The PDK used here is IHP SG13G2 with a modified .lib file: the timing, capacitance and power values were changed, while the .lef, .gds and wire RC files are unchanged. All results below are for the modified .lib, and differ from what the original PDK gives.

### config.mk
export PLATFORM = ihp-sg13g2
export DESIGN_NAME = nvdla_done_intr_gen
export DESIGN_NICKNAME = d
export VERILOG_FILES = /design/src/rtl/nvdla_done_intr_gen_pkg.sv /design/src/rtl/nvdla_ostd_cnt.sv /design/src/rtl/nvdla_done_intr_gen.sv
export SDC_FILE = /design/constraint.sdc
export NUM_CORES = 1
export LEC_CHECK = 0
export BUFFER_PORTS_ARGS = -buffer_cell sg13g2_buf_2
export CORE_MARGIN = 25
export CORE_UTILIZATION = 45
export CTS_BUF_LIST = sg13g2_buf_4
export DETAILED_ROUTE_END_ITERATION = 12
export HOLD_SLACK_MARGIN = 0.08
export LIB_FILES = /design/modified/sg13g2_stdcell_typ_1p20V_25C.lib
export MAX_ROUTING_LAYER = Metal4
export PLACE_DENSITY = 0.66
export SKIP_LAST_GASP = 1
export SYNTH_ARGS = -nofsm -noshare
export SYNTH_HDL_FRONTEND = slang
export SYNTH_SLANG_ARGS = --single-unit
### constraint.sdc
create_clock -name nvdla_core_clk -period 1.96 [get_ports nvdla_core_clk]
set_input_delay 0.196 -clock nvdla_core_clk [delete_from_list [all_inputs] [get_ports nvdla_core_clk]]
set_output_delay 0.196 -clock nvdla_core_clk [all_outputs]
set_load 0.1 [all_outputs]
### src/rtl/nvdla_done_intr_gen_pkg.sv
// -----------------------------------------------------------------------------
// nvdla_done_intr_gen_pkg
// Shared definitions for the done-interrupt generator and the units that talk
// to it: the layer-sequencing FSM state encoding, the width of the
// done-interrupt payload sent to the global interrupt controller, and a helper
// that turns a register-group index into a one-hot group mask.
// -----------------------------------------------------------------------------
package nvdla_done_intr_gen_pkg;

  // One bit per register group in the done-interrupt payload.
  localparam int INTR_PD_W = 2;

  typedef enum logic [2:0] {
    ST_IDLE  = 3'd0,
    ST_LOAD  = 3'd1,
    ST_BUSY  = 3'd2,
    ST_DRAIN = 3'd3,
    ST_DONE  = 3'd4
  } fsm_state_e;

  function automatic logic [INTR_PD_W-1:0] group_onehot(input logic grp);
    logic [INTR_PD_W-1:0] mask;
    mask      = '0;
    mask[grp] = 1'b1;
    return mask;
  endfunction

endpackage

### src/rtl/nvdla_ostd_cnt.sv
// -----------------------------------------------------------------------------
// nvdla_ostd_cnt
// Saturating counter of outstanding DMA write requests.
//   clk    in   clock
//   srst   in   synchronous active-high reset
//   inc    in   one request accepted (pulse)
//   dec    in   one response returned (pulse)
//   count  out  current number of outstanding writes (register)
//   full   out  count is at its maximum value (decoded from the register)
//   err    out  sticky: a response arrived with nothing outstanding
// A simultaneous inc and dec cancel, even at the boundaries, so neither the
// saturation nor the underflow error can be triggered by that combination.
// -----------------------------------------------------------------------------
module nvdla_ostd_cnt #(
  parameter int W = 8
) (
  input  logic         clk,
  input  logic         srst,
  input  logic         inc,
  input  logic         dec,
  output logic [W-1:0] count,
  output logic         full,
  output logic         err
);

  localparam logic [W-1:0] CNT_MAX = '1;
  localparam logic [W-1:0] CNT_ONE = W'(1);

  logic [W-1:0] count_reg;
  logic [W-1:0] count_next;
  logic         err_reg;
  logic         err_next;

  always_comb begin
    count_next = count_reg;
    err_next   = err_reg;
    if (inc && !dec) begin
      // Saturate instead of wrapping when already full.
      if (count_reg != CNT_MAX) begin
        count_next = count_reg + CNT_ONE;
      end
    end else if (dec && !inc) begin
      if (count_reg != '0) begin
        count_next = count_reg - CNT_ONE;
      end else begin
        err_next = 1'b1;
      end
    end
  end

  always_ff @(posedge clk) begin
    if (srst) begin
      count_reg <= '0;
      err_reg   <= 1'b0;
    end else begin
      count_reg <= count_next;
      err_reg   <= err_next;
    end
  end

  assign count = count_reg;
  assign full  = (count_reg == CNT_MAX);
  assign err   = err_reg;

endmodule

### src/rtl/nvdla_done_intr_gen.sv
// -----------------------------------------------------------------------------
// nvdla_done_intr_gen
// Sequences layers across two ping-pong register groups and raises the
// per-group done interrupt once the datapath has finished a layer and every
// DMA write of that layer has been acknowledged.
//   nvdla_core_clk      in   clock
//   nvdla_core_rst      in   synchronous active-high reset
//   reg2dp_op_en_g0/g1  in   register group armed (levels)
//   dp2intr_layer_end   in   datapath issued its last write (pulse)
//   dma_wr_req_acc      in   DMA write request accepted (pulse)
//   dma_wr_rsp          in   DMA write response returned (pulse)
//   intr2dp_op_load     out  start the layer using group intr2dp_consumer
//   intr2dp_consumer    out  index of the active register group
//   intr2reg_op_en_clr  out  one-hot clear of the finished group's op_en
//   intr2dma_wr_allow   out  outstanding-write counter not full
//   x2glb_done_intr_pd  out  done interrupt, bit g = group g finished
//   intr_ostd_err       out  sticky write-response underflow
//   intr_busy           out  a layer is in flight
// -----------------------------------------------------------------------------
module nvdla_done_intr_gen
  import nvdla_done_intr_gen_pkg::*;
#(
  parameter int OSTD_W = 8
) (
  input  logic                 nvdla_core_clk,
  input  logic                 nvdla_core_rst,
  input  logic                 reg2dp_op_en_g0,
  input  logic                 reg2dp_op_en_g1,
  input  logic                 dp2intr_layer_end,
  input  logic                 dma_wr_req_acc,
  input  logic                 dma_wr_rsp,
  output logic                 intr2dp_op_load,
  output logic                 intr2dp_consumer,
  output logic [1:0]           intr2reg_op_en_clr,
  output logic                 intr2dma_wr_allow,
  output logic [INTR_PD_W-1:0] x2glb_done_intr_pd,
  output logic                 intr_ostd_err,
  output logic                 intr_busy
);

  fsm_state_e           state_reg;
  logic                 consumer_reg;
  logic                 op_load_reg;
  logic [1:0]           op_en_clr_reg;
  logic [INTR_PD_W-1:0] done_pd_reg;

  logic [OSTD_W-1:0]    ostd_count;
  logic                 ostd_full;
  logic [1:0]           op_en;

  assign op_en = {reg2dp_op_en_g1, reg2dp_op_en_g0};

  // The counter tracks writes in every state, independent of the FSM.
  nvdla_ostd_cnt #(
    .W (OSTD_W)
  ) u_ostd_cnt (
    .clk   (nvdla_core_clk),
    .srst  (nvdla_core_rst),
    .inc   (dma_wr_req_acc),
    .dec   (dma_wr_rsp),
    .count (ostd_count),
    .full  (ostd_full),
    .err   (intr_ostd_err)
  );

  // Pulse outputs are set on the transition into the state they belong to so
  // that they are high for exactly the one cycle spent in LOAD or DONE.
  always_ff @(posedge nvdla_core_clk) begin
    if (nvdla_core_rst) begin
      state_reg     <= ST_IDLE;
      consumer_reg  <= 1'b0;
      op_load_reg   <= 1'b0;
      op_en_clr_reg <= '0;
      done_pd_reg   <= '0;
    end else begin
      op_load_reg   <= 1'b0;
      op_en_clr_reg <= '0;
      done_pd_reg   <= '0;
      case (state_reg)
        ST_IDLE: begin
          // Only the group whose turn it is can start a layer.
          if (op_en[consumer_reg]) begin
            state_reg   <= ST_LOAD;
            op_load_reg <= 1'b1;
          end
        end
        ST_LOAD: begin
          state_reg <= ST_BUSY;
        end
        ST_BUSY: begin
          if (dp2intr_layer_end) begin
            state_reg <= ST_DRAIN;
          end
        end
        ST_DRAIN: begin
          // Wait for every outstanding write of the layer to be acknowledged.
          if (ostd_count == '0) begin
            state_reg     <= ST_DONE;
            done_pd_reg   <= group_onehot(consumer_reg);
            op_en_clr_reg <= group_onehot(consumer_reg);
          end
        end
        ST_DONE: begin
          state_reg    <= ST_IDLE;
          consumer_reg <= ~consumer_reg;
        end
        default: begin
          state_reg <= ST_IDLE;
        end
      endcase
    end
  end

  assign intr2dp_op_load    = op_load_reg;
  assign intr2dp_consumer   = consumer_reg;
  assign intr2reg_op_en_clr = op_en_clr_reg;
  assign x2glb_done_intr_pd = done_pd_reg;
  assign intr2dma_wr_allow  = ~ostd_full;
  assign intr_busy          = (state_reg != ST_IDLE);

endmodule

### ihp-sg13g2_excerpts/config.mk
# From ihp-sg13g2/config.mk (excerpt)
# The design's config.mk overrides what is set with ?=.
export DONT_USE_CELLS += \
sg13g2_lgcp_1 \
sg13g2_sighold \
sg13g2_slgcp_1 \
sg13g2_dfrbp_2
export CORE_MARGIN ?= 17.5
export PLACE_DENSITY ?= 0.65
export MIN_ROUTING_LAYER    ?= Metal2
export MAX_ROUTING_LAYER    ?= Metal5
### ihp-sg13g2_excerpts/tech.lef
# From ihp-sg13g2/lef/sg13g2_tech.lef (excerpt)
LAYER Metal2
  TYPE ROUTING ;
  DIRECTION VERTICAL ;
  PITCH 0.48 ;
  WIDTH 0.20 ;
END Metal2
LAYER Metal3
  TYPE ROUTING ;
  DIRECTION HORIZONTAL ;
  PITCH 0.42 ;
  WIDTH 0.20 ;
END Metal3
LAYER Metal4
  TYPE ROUTING ;
  DIRECTION VERTICAL ;
  PITCH 0.48 ;
  WIDTH 0.20 ;
END Metal4
LAYER Metal5
  TYPE ROUTING ;
  DIRECTION HORIZONTAL ;
  PITCH 0.42 ;
  WIDTH 0.20 ;
END Metal5
# From ihp-sg13g2/lef/sg13g2_stdcell.lef (excerpt)
SITE CoreSite
  CLASS CORE ;
  SIZE 0.48 BY 3.78 ;
END CoreSite
### ihp-sg13g2_excerpts/setRC.tcl
# From ihp-sg13g2/setRC.tcl (excerpt)
# Resistance in kohm and capacitance in pF, per um of wire. Final timing uses extracted values instead.
set_layer_rc -layer Metal2 -resistance 2.53519E-03 -capacitance 1.69121E-04
set_layer_rc -layer Metal3 -resistance 1.54329E-03 -capacitance 1.82832E-04
set_layer_rc -layer Metal4 -resistance 6.31424E-04 -capacitance 1.66454E-04
set_layer_rc -layer Metal5 -resistance 6.84051E-04 -capacitance 8.57431E-05
set_wire_rc -signal -resistance 2.07259E-03 -capacitance 1.73072E-04
set_wire_rc -clock -resistance 2.48603E-03 -capacitance 1.44812E-04
### ihp-sg13g2_excerpts/modified/cells.lib
/* modified .lib: these are not the original PDK's values */
/* Excerpt of the modified library that the flow read. Cells: for some kinds of gate, the type with
   the most instances after synthesis of run 1. Some cells of the worst setup path after synthesis
   of run 1 are included. Some of that path's arcs have their delay table, with only the index
   points near the path's slews and loads. Where several tables fit an arc's edges, the slowest sets
   its delay; tables that set no delay on this path are left out. The other tables are samples, cut
   to their first index points. Other cells, attributes and tables are omitted. */
/* /design/modified/sg13g2_stdcell_typ_1p20V_25C.lib (modified) */
library (sg13g2_stdcell_typ_1p20V_25C) {
  delay_model : table_lookup;
  capacitive_load_unit (1,pf);
  leakage_power_unit : "1pW";
  time_unit : "1ns";
  voltage_unit : "1V";
  input_threshold_pct_fall : 50;
  input_threshold_pct_rise : 50;
  nom_voltage : 1.2;
  output_threshold_pct_fall : 50;
  output_threshold_pct_rise : 50;
  slew_lower_threshold_pct_fall : 20;
  slew_lower_threshold_pct_rise : 20;
  slew_upper_threshold_pct_fall : 80;
  slew_upper_threshold_pct_rise : 80;
  power_lut_template (POWER_7x7ds1) {
    variable_1 : input_transition_time;
    variable_2 : total_output_net_capacitance;
  }
  lu_table_template (TIMING_DELAY_7x7ds1) {
    variable_1 : input_net_transition;
    variable_2 : total_output_net_capacitance;
  }
  power_lut_template (passive_POWER_7x1ds1) {
    variable_1 : input_transition_time;
  }
  cell (sg13g2_a21oi_1) {
    area : 9.072;
    pin (Y) {
      direction : "output";
      function : "!((A1*A2)+B1)";
      max_capacitance : 0.3;
      timing () {
        related_pin : "A2";
        timing_sense : negative_unate;
        timing_type : combinational;
        cell_rise (TIMING_DELAY_7x7ds1) {
          index_1 ("0.0186, 0.0966");
          index_2 ("0.001, 0.0234, 0.039");
          values ( \
            "0.0956052, 0.324425, 0.481629", \
            "0.144637, 0.382168, 0.539617" \
          );
        }
      }
    }
    pin (A1) {
      direction : "input";
      capacitance : 0.0029235;
    }
    pin (A2) {
      direction : "input";
      capacitance : 0.00295801;
    }
    pin (B1) {
      direction : "input";
      capacitance : 0.00279194;
    }
  }
  cell (sg13g2_a22oi_1) {
    area : 10.8486;
    cell_leakage_power : 206.909;
    pin (Y) {
      direction : "output";
      function : "!((A1*A2)+(B1*B2))";
      max_capacitance : 0.3;
    }
    pin (A1) {
      direction : "input";
      capacitance : 0.0030105;
    }
    pin (A2) {
      direction : "input";
      capacitance : 0.00300282;
    }
    pin (B1) {
      direction : "input";
      capacitance : 0.00294673;
    }
    pin (B2) {
      direction : "input";
      capacitance : 0.00292493;
    }
  }
  cell (sg13g2_and2_1) {
    area : 9.072;
    cell_leakage_power : 133.482;
    pin (X) {
      direction : "output";
      function : "(A*B)";
      max_capacitance : 0.3;
      timing () {
        related_pin : "A";
        timing_sense : positive_unate;
        timing_type : combinational;
        cell_rise (TIMING_DELAY_7x7ds1) {
          index_1 ("0.0186, 0.0966");
          index_2 ("0.001, 0.0234, 0.039");
          values ( \
            "0.0841978, 0.171554, 0.227057", \
            "0.125079, 0.213671, 0.269077" \
          );
        }
      }
    }
    pin (A) {
      direction : "input";
      capacitance : 0.00269511;
    }
    pin (B) {
      direction : "input";
      capacitance : 0.00268829;
    }
  }
  cell (sg13g2_buf_4) {
    area : 14.5152;
    cell_leakage_power : 452.054;
    pin (X) {
      direction : "output";
      function : "A";
      max_capacitance : 1.2;
      timing () {
        related_pin : "A";
        timing_sense : positive_unate;
        timing_type : combinational;
        cell_rise (TIMING_DELAY_7x7ds1) {
          index_1 ("0.0186, 0.0966");
          index_2 ("0.001, 0.0936, 0.156");
          values ( \
            "0.11338, 0.234355, 0.30479", \
            "0.180099, 0.302966, 0.373035" \
          );
        }
      }
    }
    pin (A) {
      direction : "input";
      capacitance : 0.00459067;
    }
  }
  cell (sg13g2_dfrbpq_1) {
    area : 48.9888;
    cell_leakage_power : 678.986;
    pin (Q) {
      direction : "output";
      function : "IQ";
      max_capacitance : 0.3;
      timing () {
        related_pin : "CLK";
        timing_sense : non_unate;
        timing_type : rising_edge;
        cell_rise (TIMING_DELAY_7x7ds1) {
          index_1 ("0.0186, 0.0966, 0.174");
          index_2 ("0.108, 0.18");
          values ( \
            "0.625109, 0.897982", \
            "0.677146, 0.950192", \
            "0.712066, 0.985004" \
          );
        }
      }
    }
    pin (CLK) {
      direction : "input";
      capacitance : 0.00373907;
      internal_power () {
        rise_power (passive_POWER_7x1ds1) {
          index_1 ("0.0186, 0.0966, 0.174");
          values ( \
            "0.00839557, 0.00810198, 0.00812204" \
          );
        }
      }
    }
    pin (D) {
      direction : "input";
      capacitance : 0.00191649;
    }
    pin (RESET_B) {
      direction : "input";
      capacitance : 0.00686699;
    }
    ff (IQ,IQN) {
      clear : "RESET_B'";
      clocked_on : "CLK";
      next_state : "D";
    }
  }
  cell (sg13g2_inv_1) {
    area : 5.4432;
    cell_leakage_power : 104.585;
    pin (Y) {
      direction : "output";
      function : "!(A)";
      max_capacitance : 0.3;
      timing () {
        related_pin : "A";
        timing_sense : negative_unate;
        timing_type : combinational;
        cell_rise (TIMING_DELAY_7x7ds1) {
          index_1 ("0.0186, 0.0966, 0.174");
          index_2 ("0.001, 0.0234, 0.039");
          values ( \
            "0.0351656, 0.145174, 0.219114", \
            "0.0681151, 0.217818, 0.294705", \
            "0.0845754, 0.275361, 0.361215" \
          );
        }
      }
    }
    pin (A) {
      direction : "input";
      capacitance : 0.00375636;
    }
  }
  cell (sg13g2_mux2_1) {
    area : 18.144;
    cell_leakage_power : 386.752;
    pin (X) {
      direction : "output";
      function : "(!S*A0)+(S*A1)";
      max_capacitance : 0.3;
      timing () {
        related_pin : "S";
        timing_sense : negative_unate;
        timing_type : combinational;
        when : "(A0 * !A1)";
        cell_fall (TIMING_DELAY_7x7ds1) {
          index_1 ("0.6408, 1.263, 2.5074");
          index_2 ("0.001, 0.0234");
          values ( \
            "0.389205, 0.484912", \
            "0.478845, 0.575593", \
            "0.598756, 0.697907" \
          );
        }
      }
      internal_power () {
        related_pin : "S";
        rise_power (POWER_7x7ds1) {
          index_1 ("0.0186, 0.0966");
          index_2 ("0.001, 0.0234, 0.039");
          values ( \
            "0.00490146, 0.00510698, 0.00512183", \
            "0.00485213, 0.00504723, 0.00507877" \
          );
        }
      }
    }
    pin (A0) {
      direction : "input";
      capacitance : 0.00272494;
    }
    pin (A1) {
      direction : "input";
      capacitance : 0.00282692;
    }
    pin (S) {
      direction : "input";
      capacitance : 0.0049493;
    }
  }
  cell (sg13g2_nand3_1) {
    area : 9.072;
    cell_leakage_power : 95.9033;
    pin (Y) {
      direction : "output";
      function : "!(A*B*C)";
      max_capacitance : 0.3;
      timing () {
        related_pin : "A";
        timing_sense : negative_unate;
        timing_type : combinational;
        cell_rise (TIMING_DELAY_7x7ds1) {
          index_1 ("0.0186, 0.0966, 0.174");
          index_2 ("0.001, 0.0234, 0.039");
          values ( \
            "0.0409898, 0.14302, 0.212202", \
            "0.0788707, 0.211789, 0.283195", \
            "0.097668, 0.266437, 0.346072" \
          );
        }
      }
    }
    pin (A) {
      direction : "input";
      capacitance : 0.00400288;
    }
    pin (B) {
      direction : "input";
      capacitance : 0.00418319;
    }
    pin (C) {
      direction : "input";
      capacitance : 0.00414105;
    }
  }
  cell (sg13g2_nor2_1) {
    area : 7.2576;
    cell_leakage_power : 129.361;
    pin (Y) {
      direction : "output";
      function : "!(A+B)";
      max_capacitance : 0.3;
      internal_power () {
        related_pin : "B";
        rise_power (POWER_7x7ds1) {
          index_1 ("0.0186, 0.0966, 0.174");
          index_2 ("0.001, 0.0234, 0.039");
          values ( \
            "0.0013741, 0.00163111, 0.00163265", \
            "0.00132278, 0.0014753, 0.00149715", \
            "0.00141757, 0.00146169, 0.0014734" \
          );
        }
      }
    }
    pin (A) {
      direction : "input";
      capacitance : 0.00364882;
    }
    pin (B) {
      direction : "input";
      capacitance : 0.00350287;
    }
  }
  cell (sg13g2_nor3_1) {
    area : 9.072;
    pin (Y) {
      direction : "output";
      function : "!(A+B+C)";
      max_capacitance : 0.3;
      timing () {
        related_pin : "C";
        timing_sense : negative_unate;
        timing_type : combinational;
        cell_fall (TIMING_DELAY_7x7ds1) {
          index_1 ("0.0966, 0.174, 0.3294");
          index_2 ("0.001, 0.0234");
          values ( \
            "0.0478976, 0.120637", \
            "0.0604084, 0.155325", \
            "0.0759503, 0.206949" \
          );
        }
      }
    }
    pin (A) {
      direction : "input";
      capacitance : 0.00361318;
    }
    pin (B) {
      direction : "input";
      capacitance : 0.00362671;
    }
    pin (C) {
      direction : "input";
      capacitance : 0.00347851;
    }
  }
  cell (sg13g2_o21ai_1) {
    area : 9.072;
    cell_leakage_power : 150.702;
    pin (Y) {
      direction : "output";
      function : "!((A1+A2)*B1)";
      max_capacitance : 0.3;
      timing () {
        related_pin : "A1";
        timing_sense : negative_unate;
        timing_type : combinational;
        cell_rise (TIMING_DELAY_7x7ds1) {
          index_1 ("0.0186, 0.0966, 0.174");
          index_2 ("0.001, 0.0234");
          values ( \
            "0.118309, 0.39582", \
            "0.168766, 0.453177", \
            "0.201575, 0.502264" \
          );
        }
      }
    }
    pin (A1) {
      direction : "input";
      capacitance : 0.00316926;
    }
    pin (A2) {
      direction : "input";
      capacitance : 0.00314016;
    }
    pin (B1) {
      direction : "input";
      capacitance : 0.00301705;
    }
  }
  cell (sg13g2_or4_1) {
    area : 14.5152;
    cell_leakage_power : 223.396;
    pin (X) {
      direction : "output";
      function : "(A+B+C+D)";
      max_capacitance : 0.3;
      timing () {
        related_pin : "A";
        timing_sense : positive_unate;
        timing_type : combinational;
        cell_rise (TIMING_DELAY_7x7ds1) {
          index_1 ("0.0186, 0.0966");
          index_2 ("0.001, 0.0234");
          values ( \
            "0.099974, 0.203043", \
            "0.163732, 0.266575" \
          );
        }
      }
    }
    pin (A) {
      direction : "input";
      capacitance : 0.00367475;
    }
    pin (B) {
      direction : "input";
      capacitance : 0.00354595;
    }
    pin (C) {
      direction : "input";
      capacitance : 0.00349943;
    }
    pin (D) {
      direction : "input";
      capacitance : 0.00338285;
    }
  }
  cell (sg13g2_tiehi) {
    area : 7.2576;
    cell_leakage_power : 56.3241;
    pin (L_HI) {
      direction : "output";
      function : "1";
    }
  }
  cell (sg13g2_xnor2_1) {
    area : 14.5152;
    cell_leakage_power : 202.558;
    pin (Y) {
      direction : "output";
      function : "!(A^B)";
      max_capacitance : 0.3;
      timing () {
        related_pin : "A";
        timing_sense : non_unate;
        timing_type : combinational;
        cell_rise (TIMING_DELAY_7x7ds1) {
          index_1 ("0.0186, 0.0966, 0.174");
          index_2 ("0.001, 0.0234");
          values ( \
            "0.0777864, 0.266573", \
            "0.117171, 0.312574", \
            "0.141637, 0.352305" \
          );
        }
      }
    }
    pin (A) {
      direction : "input";
      capacitance : 0.00770185;
    }
    pin (B) {
      direction : "input";
      capacitance : 0.00697098;
    }
  }
}
# results with the modified .lib
# [Cells and area after synthesis of run 1, for the excerpt's cell types]
[synth_cell_usage] cell_type="dfrbpq_1" count=16 area_um2=783.8
[synth_cell_usage] cell_type="nor2_1" count=13 area_um2=94.3
[synth_cell_usage] cell_type="mux2_1" count=8 area_um2=145.2
[synth_cell_usage] cell_type="nand3_1" count=7 area_um2=63.5
[synth_cell_usage] cell_type="a22oi_1" count=5 area_um2=54.2
[synth_cell_usage] cell_type="a21oi_1" count=4 area_um2=36.3
[synth_cell_usage] cell_type="and2_1" count=4 area_um2=36.3
[synth_cell_usage] cell_type="inv_1" count=4 area_um2=21.8
[synth_cell_usage] cell_type="buf_4" count=3 area_um2=43.5
[synth_cell_usage] cell_type="nor3_1" count=3 area_um2=27.2
[synth_cell_usage] cell_type="or4_1" count=2 area_um2=29.0
[synth_cell_usage] cell_type="xnor2_1" count=1 area_um2=14.5
[synth_cell_usage] cell_type="o21ai_1" count=1 area_um2=9.1
[synth_cell_usage] cell_type="tiehi" count=1 area_um2=7.3
[synth_cell_usage] cell_type="types not in the excerpt (18)" count=44 area_um2=502.6
[synth_cell_usage] cell_type="all cells" count=116 area_um2=1868.6

# [Slew, load and delay along the worst setup path after synthesis of run 1]
# No wires, ideal clock.
[synth_path_start] path_kind="flip-flop to flip-flop" launch_clock_arrival_ns=0.0000
[synth_arcs] cell_type="dfrbpq_1" arc="CLK to Q" edges="rise to rise" input_transition_ns=0.0000 fanout=5 load_cap_pF=0.1192 cell_delay_ns=0.6553
[synth_arcs] cell_type="mux2_1" arc="S to X" edges="rise to fall" input_transition_ns=0.6679 fanout=2 load_cap_pF=0.0054 cell_delay_ns=0.4118
[synth_arcs] cell_type="mux2_1" arc="A0 to X" edges="fall to fall" input_transition_ns=0.0710 fanout=1 load_cap_pF=0.0029 cell_delay_ns=0.1810
[synth_arcs] cell_type="a21oi_1" arc="A2 to Y" edges="fall to rise" input_transition_ns=0.0522 fanout=1 load_cap_pF=0.0036 cell_delay_ns=0.1434
[synth_arcs] cell_type="nor3_1" arc="C to Y" edges="rise to fall" input_transition_ns=0.1282 fanout=1 load_cap_pF=0.0019 cell_delay_ns=0.0564
[synth_path_end] t_arrival_ns=1.4480 required_ns=1.7868 setup_slack_ns=0.3389

# results with the modified .lib
==> flow_metrics.env, run 1 <==
export IMPL_status="completed"
export IMPL_dp_cells=143
export IMPL_syn_area_per_cell_sq_um=16.1
export IMPL_cts_sinks=16
export IMPL_vias=862
export IMPL_path_max_fanout=8
export IMPL_max_vdd_ir_drop_mv=2.43
export IMPL_cts_buffer_depth=2
export IMPL_yosysWarningCount=1
export IMPL_ys_ff_latch=16
export IMPL_finalSetupTns_ns=0
export IMPL_final_max_slew_viol_count=0
export IMPL_final_antenna_net_count=0
export IMPL_endpoint="u_ostd_cnt.count[2]$_SDFFE_PP0P_"
export IMPL_arrival_ns=2.00
export IMPL_cp_cell_sequence="and4_2 -> a21o_1 -> a22oi_1 -> mux2_1"
export IMPL_clk_latency_ns=0.33
export IMPL_drive_gt1_frac=0.176
export IMPL_drt_wirelength_per_cell_um=21.4
export IMPL_drv_fanout=0
export IMPL_via_per_inst=5.82
export IMPL_end_kind="flop"
export IMPL_wirelength_um=3160
export IMPL_htree_num_levels=2
export IMPL_yosysUniqueCellTypes=32
export IMPL_synthToLayoutAreaGrowth_pct=12.9
export IMPL_max_freq_mhz=544
export IMPL_drtIter0Drc=54
export IMPL_clock_skew_final_ns=0.00614
export IMPL_finalSetupViolCount=0
export IMPL_ys_seq_area_frac=0.419
export IMPL_grtUsageTotal=0.0539
export IMPL_diodes=0
export IMPL_fp_row_count=16
export IMPL_drc=0
export IMPL_cts_tree="built"
export IMPL_cts_root_buf="buf_4"
export IMPL_grt_pass1_wl_um=5400
export IMPL_nNetsFinal=157
export IMPL_min_period_ns=1.84
export IMPL_die_width_um=114
export IMPL_worst_setup_path_type="flop to flop"
export IMPL_period_share=0.937
export IMPL_die_h_um=114
export IMPL_required_ns=2.12
export IMPL_synth_main_ff_cell="dfrbpq_1"
export IMPL_syn_cell_area_sq_mm=0.00187
export IMPL_grt_max_degree=9
export IMPL_hold_class="input pin to flop"
export IMPL_cts_resized=0
export IMPL_portBuffers=15
export IMPL_r2r_end="u_ostd_cnt.count[2]$_SDFFE_PP0P_"
export IMPL_slew_headroom=0.858
export IMPL_first_pass_iters=4
export IMPL_cts_hold_buffers=0
export IMPL_grt_pass1_vias=933
export IMPL_synthCells=116
export IMPL_post_place_ws_ns=0.197
export IMPL_r2r_start="u_ostd_cnt.count[3]$_SDFFE_PP0P_"
export IMPL_tightest_slew_ns=0.356
export IMPL_p_per_area_mw_per_mm2=337
export IMPL_n_tap_cell=0
export IMPL_slowest_stage="a21o_1"
export IMPL_clk_pin_slew_ns=0.07
export IMPL_antenna_found_initial=0
export IMPL_hold_viol=0
export IMPL_final_util=0.547
export IMPL_grt_overflow=0
export IMPL_cts_buffers=5
export IMPL_ios=16
export IMPL_gp_congestion=0.568
export IMPL_start_util=0.484
export IMPL_rrSetupSlack_ns=0.12
export IMPL_stdcell_count=148
export IMPL_die_area_sq_mm=0.0131
export IMPL_reg2regPathDepth=4
export IMPL_core_area_sq_mm=0.00386
export IMPL_dp_hpwl_um=2470
export IMPL_slowest_delay_ns=0.41
export IMPL_p_leak_uw=0.120
export IMPL_post_cts_setup_buffers=0
export IMPL_start_kind="flop"
export IMPL_rsz0062_at_grt="false"
export IMPL_worst_slack_ns=0.123
export IMPL_largest_reg_flops=8
export IMPL_cp_startpoint="u_ostd_cnt.count[3]$_SDFFE_PP0P_"
export IMPL_maxCapViolations=0
critical path: cells and delay by family, from the launching register on:
kind	cells	cell delay, ns
AND/OR/NAND/NOR	1	0.33
multiplexers	1	0.26
AO/OA/AOI/OAI	2	0.69
flip-flops	1	0.40
worst min path at each step:
stage	startpoint	end	slack, ns	cells past startpoint
2_1_floorplan	state_reg[2]$_SDFFE_PP0P_	state_reg[0]$_SDFFE_PP0P_	0.41	1
3_3_place_gp	intr2dp_consumer$_SDFFE_PP0P_	x2glb_done_intr_pd[0]$_SDFF_PP0_	0.43	1
3_5_place_dp	intr2dp_consumer$_SDFFE_PP0P_	x2glb_done_intr_pd[0]$_SDFF_PP0_	0.44	1
4_1_cts	nvdla_core_rst	state_reg[2]$_SDFFE_PP0P_	0.21	2
5_1_grt	nvdla_core_rst	state_reg[2]$_SDFFE_PP0P_	0.20	2
6_report	nvdla_core_rst	state_reg[2]$_SDFFE_PP0P_	0.22	2
where the power goes:
part	total, uW	internal, uW	switching [uW]
sequential	399	365	34.2
clock	151	65.2	85.5
combinational	161	46.5	114
total	711	477	234
through the flow:
stage | instance area [sq um] | power, uW | hold WS, ns
floorplan | 1980 | 537 | 0.410
global placement | 2040 | 560 | 0.430
detailed placement | 2040 | 564 | 0.438
CTS | 2110 | 717 | 0.215
global route | 2110 | 756 | 0.201
finish | 2110 | 711 | 0.223
layer usage:
layer	up-vias	routed length, um	part of all wire	track usage
Metal1	468	-	-	-
Metal5	-	0	0	-
Metal2	358	1660	0.53	0.0990
Metal4	0	203	0.064	0.00185
Metal3	36	1300	0.41	0.0593
Yosys cell counts (2+ instances only):
cell type	number	area share
a21oi_1	4	0.019
a22oi_1	5	0.029
and2_1	4	0.019
and3_1	2	0.014
buf_1	3	0.012
buf_4	3	0.023
buf_8	2	0.025
dfrbpq_1	16	0.42
inv_1	4	0.012
mux2_1	8	0.078
nand2_1	7	0.027
nand2b_1	3	0.015
nand3_1	7	0.034
nand3b_1	2	0.014
nand4_1	4	0.023
nor2_1	13	0.050
nor2b_1	8	0.039
nor3_1	3	0.015
nor4_1	3	0.017
nor4_2	2	0.023
or4_1	2	0.016
cells by family (layout without fill, tap and decap cells):
kind of cell	count (synthesis)	in the layout	share of synthesized area
buffers and inverters	12	29	0.0719
muxes	8	8	0.0777
DFF	16	16	0.419
AOI/OAI and AO/OA	13	13	0.0756
other	1	16	0.00388
xor gates and xnor gates	2	2	0.0155
and+or+nand+nor	64	64	0.336
cell usage in the layout, fill, tap and decap left out, drive strengths merged, types with 3 or more instances in the layout:
cell type / n
buf: 25
dfrbpq: 16
tiehi: 16
nor2: 13
nor2b: 9
mux2: 8
nand2: 7
nand3: 7
a22oi: 5
a21oi: 5
nor4: 5
inv: 4
and2: 4
nand4: 4
nand2b: 3
nor3: 3
area by class of cell:
class                           instances  area, sq um
Fill cell                             238         1750
Multi-Input combinational cell         87          943
Sequential cell                        16          784
Timing Repair Buffer                   20          172
Tie cell                               16          116
Clock buffer                            5         72.6
Inverter                                4         21.8
Note: power is estimated with default switching activity, not from simulation.
==> inputs of run 2 (changes only) <==
--- a/config.mk
+++ b/config.mk
@@ -5,6 +5,7 @@
 export SDC_FILE = /design/constraint.sdc
 export NUM_CORES = 1
 export LEC_CHECK = 0
+export ABC_AREA = 1
 export BUFFER_PORTS_ARGS = -buffer_cell sg13g2_buf_2
 export CORE_MARGIN = 25
 export CORE_UTILIZATION = 45
@@ -13,7 +14,7 @@
 export HOLD_SLACK_MARGIN = 0.08
 export LIB_FILES = /design/modified/sg13g2_stdcell_typ_1p20V_25C.lib
 export MAX_ROUTING_LAYER = Metal4
-export PLACE_DENSITY = 0.66
+export PLACE_DENSITY = 0.65
 export SKIP_LAST_GASP = 1
 export SYNTH_ARGS = -nofsm -noshare
 export SYNTH_HDL_FRONTEND = slang
# results with the modified .lib
==> flow_metrics.env, run 2 <==
export IMPL_drt_wirelength_per_cell_um=18.0
export IMPL_drv_fanout=0
export IMPL_synth_main_ff_cell="dfrbpq_1"
export IMPL_cts_hold_buffers=0
export IMPL_reg2regPathDepth=9
export IMPL_largest_reg_flops=8
export IMPL_portBuffers=15
export IMPL_nNetsFinal=195
export IMPL_wl_metal2_um=1640
export IMPL_arrival_ns=1.62
export IMPL_gp_congestion=0.600
export IMPL_synthToLayoutAreaGrowth_pct=16.3
export IMPL_synth_area_leaders="dfrbpq_1, nor2_1, nor3_1, inv_1, nor2_2"
export IMPL_hold_viol=0
export IMPL_ios=16
export IMPL_clk_pin_slew_ns=0.07
export IMPL_wl_metal3_um=1630
export IMPL_die_width_um=116
export IMPL_htree_num_levels=2
export IMPL_final_antenna_net_count=0
export IMPL_metal4_length_um=72
export IMPL_vias=991
export IMPL_die_h_um=116
export IMPL_grt_pass1_vias=1023
export IMPL_grtUsageTotal=0.0504
export IMPL_yosysWarningCount=1
export IMPL_layout_commonest_cell="nor2_1"
export IMPL_min_period_ns=1.82
export IMPL_period_share=0.929
export IMPL_n_tap_cell=0
export IMPL_drc=0
export IMPL_p_leak_uw=0.138
export IMPL_drtIter0Drc=96
export IMPL_path_max_fanout=5
export IMPL_end_kind="output pin"
export IMPL_clk_latency_ns=0.32
export IMPL_grt_pass1_wl_um=5580
export IMPL_die_area_sq_mm=0.0135
export IMPL_cts_sinks=16
export IMPL_first_pass_iters=4
export IMPL_slew_headroom=0.861
export IMPL_hp_start="nvdla_core_rst"
export IMPL_grt_max_degree=9
export IMPL_min_to="x2glb_done_intr_pd[0]$_SDFF_PP0_"
export IMPL_hold_slack_ns=0.154
export IMPL_path_common_cell="inv_1"
export IMPL_layout_common_cells="nor2_1, nor3_1, inv_1"
export IMPL_tightest_slew_ns=0.348
export IMPL_hold_class="input pin to flop"
export IMPL_synth_common_cells="nor2_1, nor3_1, inv_1, dfrbpq_1, nor2_2"
export IMPL_wirelength_um=3350
export IMPL_yosysTopAreaCellShare=0.397
export IMPL_syn_area_per_cell_sq_um=13.1
export IMPL_max_freq_mhz=549
export IMPL_fp_row_count=17
export IMPL_maxCapViolations=0
export IMPL_antenna_found_initial=0
export IMPL_finalSetupViolCount=0
export IMPL_post_cts_setup_buffers=0
export IMPL_p_per_area_mw_per_mm2=404
export IMPL_cts_buffer_depth=2
export IMPL_final_max_slew_viol_count=0
export IMPL_cp_cell_sequence="inv_1 -> nor2_1 -> nand3_1 -> nor2b_1 -> inv_1 -> buf_8"
export IMPL_rsz0062_at_grt="false"
export IMPL_synthCells=151
export IMPL_start_util=0.468
export IMPL_drive_gt1_frac=0.258
export IMPL_status="completed"
export IMPL_grt_overflow=0
export IMPL_yosysUniqueCellTypes=22
export IMPL_ys_seq_area_frac=0.397
export IMPL_clock_skew_final_ns=0.00976
export IMPL_cts_root_buf="buf_4"
export IMPL_finalSetupTns_ns=0
export IMPL_min_path_cells=2
export IMPL_rrSetupSlack_ns=0.16
export IMPL_r2r_end="u_ostd_cnt.count[5]$_SDFFE_PP0P_"
export IMPL_dp_hpwl_um=2730
export IMPL_syn_cell_area_sq_mm=0.00198
export IMPL_r2r_start="u_ostd_cnt.count[3]$_SDFFE_PP0P_"
export IMPL_required_ns=1.76
export IMPL_via_per_inst=5.33
export IMPL_slowest_delay_ns=0.32
export IMPL_slowest_stage="dfrbpq_2"
export IMPL_synth_top_area_cell="dfrbpq_1"
export IMPL_fillers=245
export IMPL_cts_buffers=5
export IMPL_core_area_sq_mm=0.00423
export IMPL_synth_most_common_cell="nor2_1"
export IMPL_worst_setup_path_type="flop to output pin"
export IMPL_diodes=0
export IMPL_ys_ff_latch=16
export IMPL_start_kind="flop"
export IMPL_cts_tree="built"
export IMPL_max_vdd_ir_drop_mv=2.23
-- run 2: cell types whose count changed after synthesis, sizes merged, moves of 3 or more --
cell / change
nor3: +25
mux2: -7
nor2: +29
nand4: -4
nand2: -3
inv: +22
nand2b: -3
buf: -4
a22oi: -4
and2: -3
nand3: -3
-- run 2: routing by layer --
layer / vias to the layer above / part of all wire / global-route usage
Metal5: - / 0 / -
Metal4: 0 / 0.022 / 0
Metal3: 14 / 0.49 / 0.0645
Metal2: 432 / 0.49 / 0.0825
Metal1: 545 / - / -
-- run 2: area by class of cell --
type	count	area, sq um	area share
Clock buffer	5	72.6	0.0316
Inverter	26	165	0.0718
Multi-Input combinational cell	104	974	0.424
Tie cell	16	116	0.0505
Timing Repair Buffer	19	183	0.0797
Sequential cell	16	787	0.343
-- run 2: what timing repair did --
action	4_1_cts	5_1_grt
setup endpoints to repair	1	5
hold endpoints to repair	0	0
resized for setup	1	4
-- run 2: critical path: cells and delay by family, from the launching register on --
kind	cells	cell delay (ns)
buffers and inverters	3	0.50
flip-flops	1	0.32
AND/OR/NAND/NOR	3	0.48
-- run 2: cells by family (layout without fill, tap and decap cells) --
group                     Yosys count  after routing  share of synthesized area
buffers and inverters              30             50                      0.107
xor gates and xnor gates            3              3                     0.0220
DFF                                16             16                      0.397
AOI/OAI and AO/OA                   6              6                     0.0312
other                               1             16                    0.00367
and+or+nand+nor                    94             94                      0.431
muxes                               1              1                    0.00918
-- run 2: how the worst max path moves through the flow --
stage                                          start                               end  cells after the start  slack (ns)
floorplan              intr2dp_consumer$_SDFFE_PP0P_         state_reg[2]$_SDFFE_PP0P_                      7        0.06
global placement    u_ostd_cnt.count[3]$_SDFFE_PP0P_  u_ostd_cnt.count[5]$_SDFFE_PP0P_                      9        0.16
detailed placement  u_ostd_cnt.count[3]$_SDFFE_PP0P_  u_ostd_cnt.count[5]$_SDFFE_PP0P_                      9        0.08
CTS                 u_ostd_cnt.count[3]$_SDFFE_PP0P_  u_ostd_cnt.count[5]$_SDFFE_PP0P_                      9        0.04
global route        u_ostd_cnt.count[3]$_SDFFE_PP0P_                 intr2dma_wr_allow                      6        0.05
finish              u_ostd_cnt.count[3]$_SDFFE_PP0P_                 intr2dma_wr_allow                      6        0.14
-- run 2: report_power, final --
part           switching (uW)  internal, uW
clock network            92.0          65.3
registers                33.9           389
logic                     272          77.5
-- run 2: through the flow --
stage	utilization	setup WS (ns)	power, uW	area [sq um]	instances
after floorplan	-	0.0585	710	2080	166
after global placement	0.522	0.158	771	2210	181
after detailed placement	0.522	0.0779	774	2210	181
after CTS	0.541	0.0414	932	2280	186
after global routing	0.544	0.0541	989	2300	186
final	0.544	0.139	930	2300	186
==> inputs of run 3 (changes only) <==
==> constraint.sdc (replaced) <==
create_clock -name nvdla_core_clk -period 1.96 [get_ports nvdla_core_clk]
set_input_delay 0.392 -clock nvdla_core_clk [delete_from_list [all_inputs] [get_ports nvdla_core_clk]]
set_output_delay 0.392 -clock nvdla_core_clk [all_outputs]
set_load 0.1 [all_outputs]
# results with the modified .lib
==> flow_metrics.env, run 3 (synthesis results as in run 2) <==
export IMPL_status="completed"
export IMPL_slowest_stage="dfrbpq_1"
export IMPL_start_kind="flop"
export IMPL_tightest_slew_ns=0.348
export IMPL_switching_share=0.423
export IMPL_grtUsageTotal=0.0493
export IMPL_p_per_area_mw_per_mm2=398
export IMPL_r2r_start="u_ostd_cnt.count[2]$_SDFFE_PP0P_"
export IMPL_antenna_found_initial=0
export IMPL_max_freq_mhz=535
export IMPL_power_internal_uw=532
export IMPL_required_ns=1.57
export IMPL_clkPwrFrac=0.162
export IMPL_synthToLayoutAreaGrowth_pct=17.2
export IMPL_hold_class="input pin to flop"
export IMPL_post_place_ws_ns=0.0641
export IMPL_clk_pin_slew_ns=0.06
export IMPL_rsz0062_at_grt="true"
export IMPL_layout_commonest_cell="nor2_1"
export IMPL_grt_pass1_wl_um=5350
export IMPL_slowest_delay_ns=0.34
export IMPL_cts_root_buf="buf_4"
export IMPL_grt_max_degree=9
export IMPL_worst_setup_path_type="flop to output pin"
export IMPL_dp_cells=180
export IMPL_gp_congestion=0.598
export IMPL_p_comb_frac=0.377
export IMPL_drive_gt1_frac=0.273
export IMPL_finalSetupViolCount=0
export IMPL_drt_wirelength_per_cell_um=17.1
export IMPL_portBuffers=15
export IMPL_fp_row_count=17
export IMPL_first_pass_iters=4
export IMPL_min_period_ns=1.87
export IMPL_slew_headroom=0.861
export IMPL_layout_common_cells="nor2_1, nor3_1, inv_1"
export IMPL_hp_start="nvdla_core_rst"
export IMPL_ios=16
export IMPL_die_width_um=116
export IMPL_finalSetupTns_ns=0
export IMPL_final_antenna_net_count=0
export IMPL_start_util=0.468
export IMPL_clk_latency_ns=0.32
export IMPL_via_per_inst=5.04
export IMPL_final_util=0.548
export IMPL_largest_reg_flops=8
export IMPL_cp_top_family="buffers and inverters"
export IMPL_die_h_um=116
export IMPL_n_tap_cell=0
export IMPL_crit_buf_inv=3
export IMPL_stdcell_count=187
export IMPL_switchingPower_uw=390
export IMPL_end_kind="output pin"
export IMPL_drtIter0Drc=66
export IMPL_cp_cell_sequence="inv_1 -> nor4_1 -> nor2b_2 -> inv_2 -> buf_8"
export IMPL_p_leak_uw=0.138
export IMPL_diodes=0
export IMPL_hold_viol=0
export IMPL_clock_skew_final_ns=0.00260
export IMPL_cts_sinks=16
export IMPL_core_area_sq_mm=0.00423
export IMPL_final_cell_area_sq_mm=0.00232
export IMPL_drc=0
export IMPL_wirelength_um=3200
export IMPL_htree_num_levels=2
export IMPL_drv_fanout=0
export IMPL_vias=942
export IMPL_maxCapViolations=0
export IMPL_cts_hold_buffers=0
export IMPL_path_max_fanout=4
export IMPL_dp_hpwl_um=2650
export IMPL_period_share=0.953
export IMPL_grt_pass1_vias=950
export IMPL_die_area_sq_mm=0.0135
export IMPL_grt_overflow=0
export IMPL_arrival_ns=1.48
export IMPL_fillers=248
export IMPL_nNetsFinal=196
export IMPL_worst_slack_ns=0.0920
export IMPL_cts_buffers=5
export IMPL_cts_tree="built"
export IMPL_cp_startpoint="u_ostd_cnt.count[1]$_SDFFE_PP0P_"
export IMPL_max_vdd_ir_drop_mv=6.12
export IMPL_p_seq_frac=0.461
export IMPL_cts_buffer_depth=2
export IMPL_final_max_slew_viol_count=0
export IMPL_placedInstanceArea_sq_mm=0.00220
## run 3: changes by cell type in the layout (fill, tap and decap cells not counted)
cell / delta
buf_1: +2
buf_2: -1
inv_1: -2
inv_2: +2
nor2_1: -1
nor2_2: +1
nor2b_1: -1
nor2b_2: +1
## run 3: power by group through the flow
stage                     combinational [uW]  sequential [uW]  clock, uW
after detailed placement                 346              429          0
after global routing                     388              430        171
after floorplan                          262              448          0
after CTS                                347              424        157
after global placement                   343              428          0
final                                    348              425        150
## run 3: final cells by class
class | count | area, sq um | share of cell area
inverter | 26 | 169 | 0.0729
tie | 16 | 116 | 0.0502
multi-input combinational | 104 | 982 | 0.424
clock buffer | 5 | 72.6 | 0.0313
timing repair buffer | 20 | 189 | 0.0815
sequential | 16 | 787 | 0.340
## run 3: metrics by stage
stage,hold slack (ns),power (uW)
detailed placement,0.445,775
finish,0.310,922
floorplan,0.412,710
global placement,0.439,771
global route,0.294,989
CTS,0.303,928
## run 3: worst paths after layout
| check | end | slack (ns) | cells past startpoint |
|---|---|---|---|
| worst min-delay path | u_ostd_cnt.count[4]$_SDFFE_PP0P_ | 0.31 | 2 |
| worst max-delay path | intr2dma_wr_allow | 0.09 | 5 |
| worst min register to register | u_ostd_cnt.count[4]$_SDFFE_PP0P_ | 0.46 | 2 |
| worst max register to register | u_ostd_cnt.count[7]$_SDFFE_PP0P_ | 0.21 | 9 |
## run 3: what timing repair did
| item | CTS | global route |
|---|---|---|
| setup buffers | 0 | 2 |
| resized for setup | 5 | 3 |
| setup endpoints to repair | 1 | 5 |
| pin swaps | 0 | 3 |
## run 3: layer usage
metal / vias to the layer above / wire (um) / track usage
Metal2: 387 / 1690 / 0.0859
Metal5: - / 0 / -
Metal3: 6 / 1440 / 0.0590
Metal4: 0 / 62 / 0
Metal1: 549 / - / -
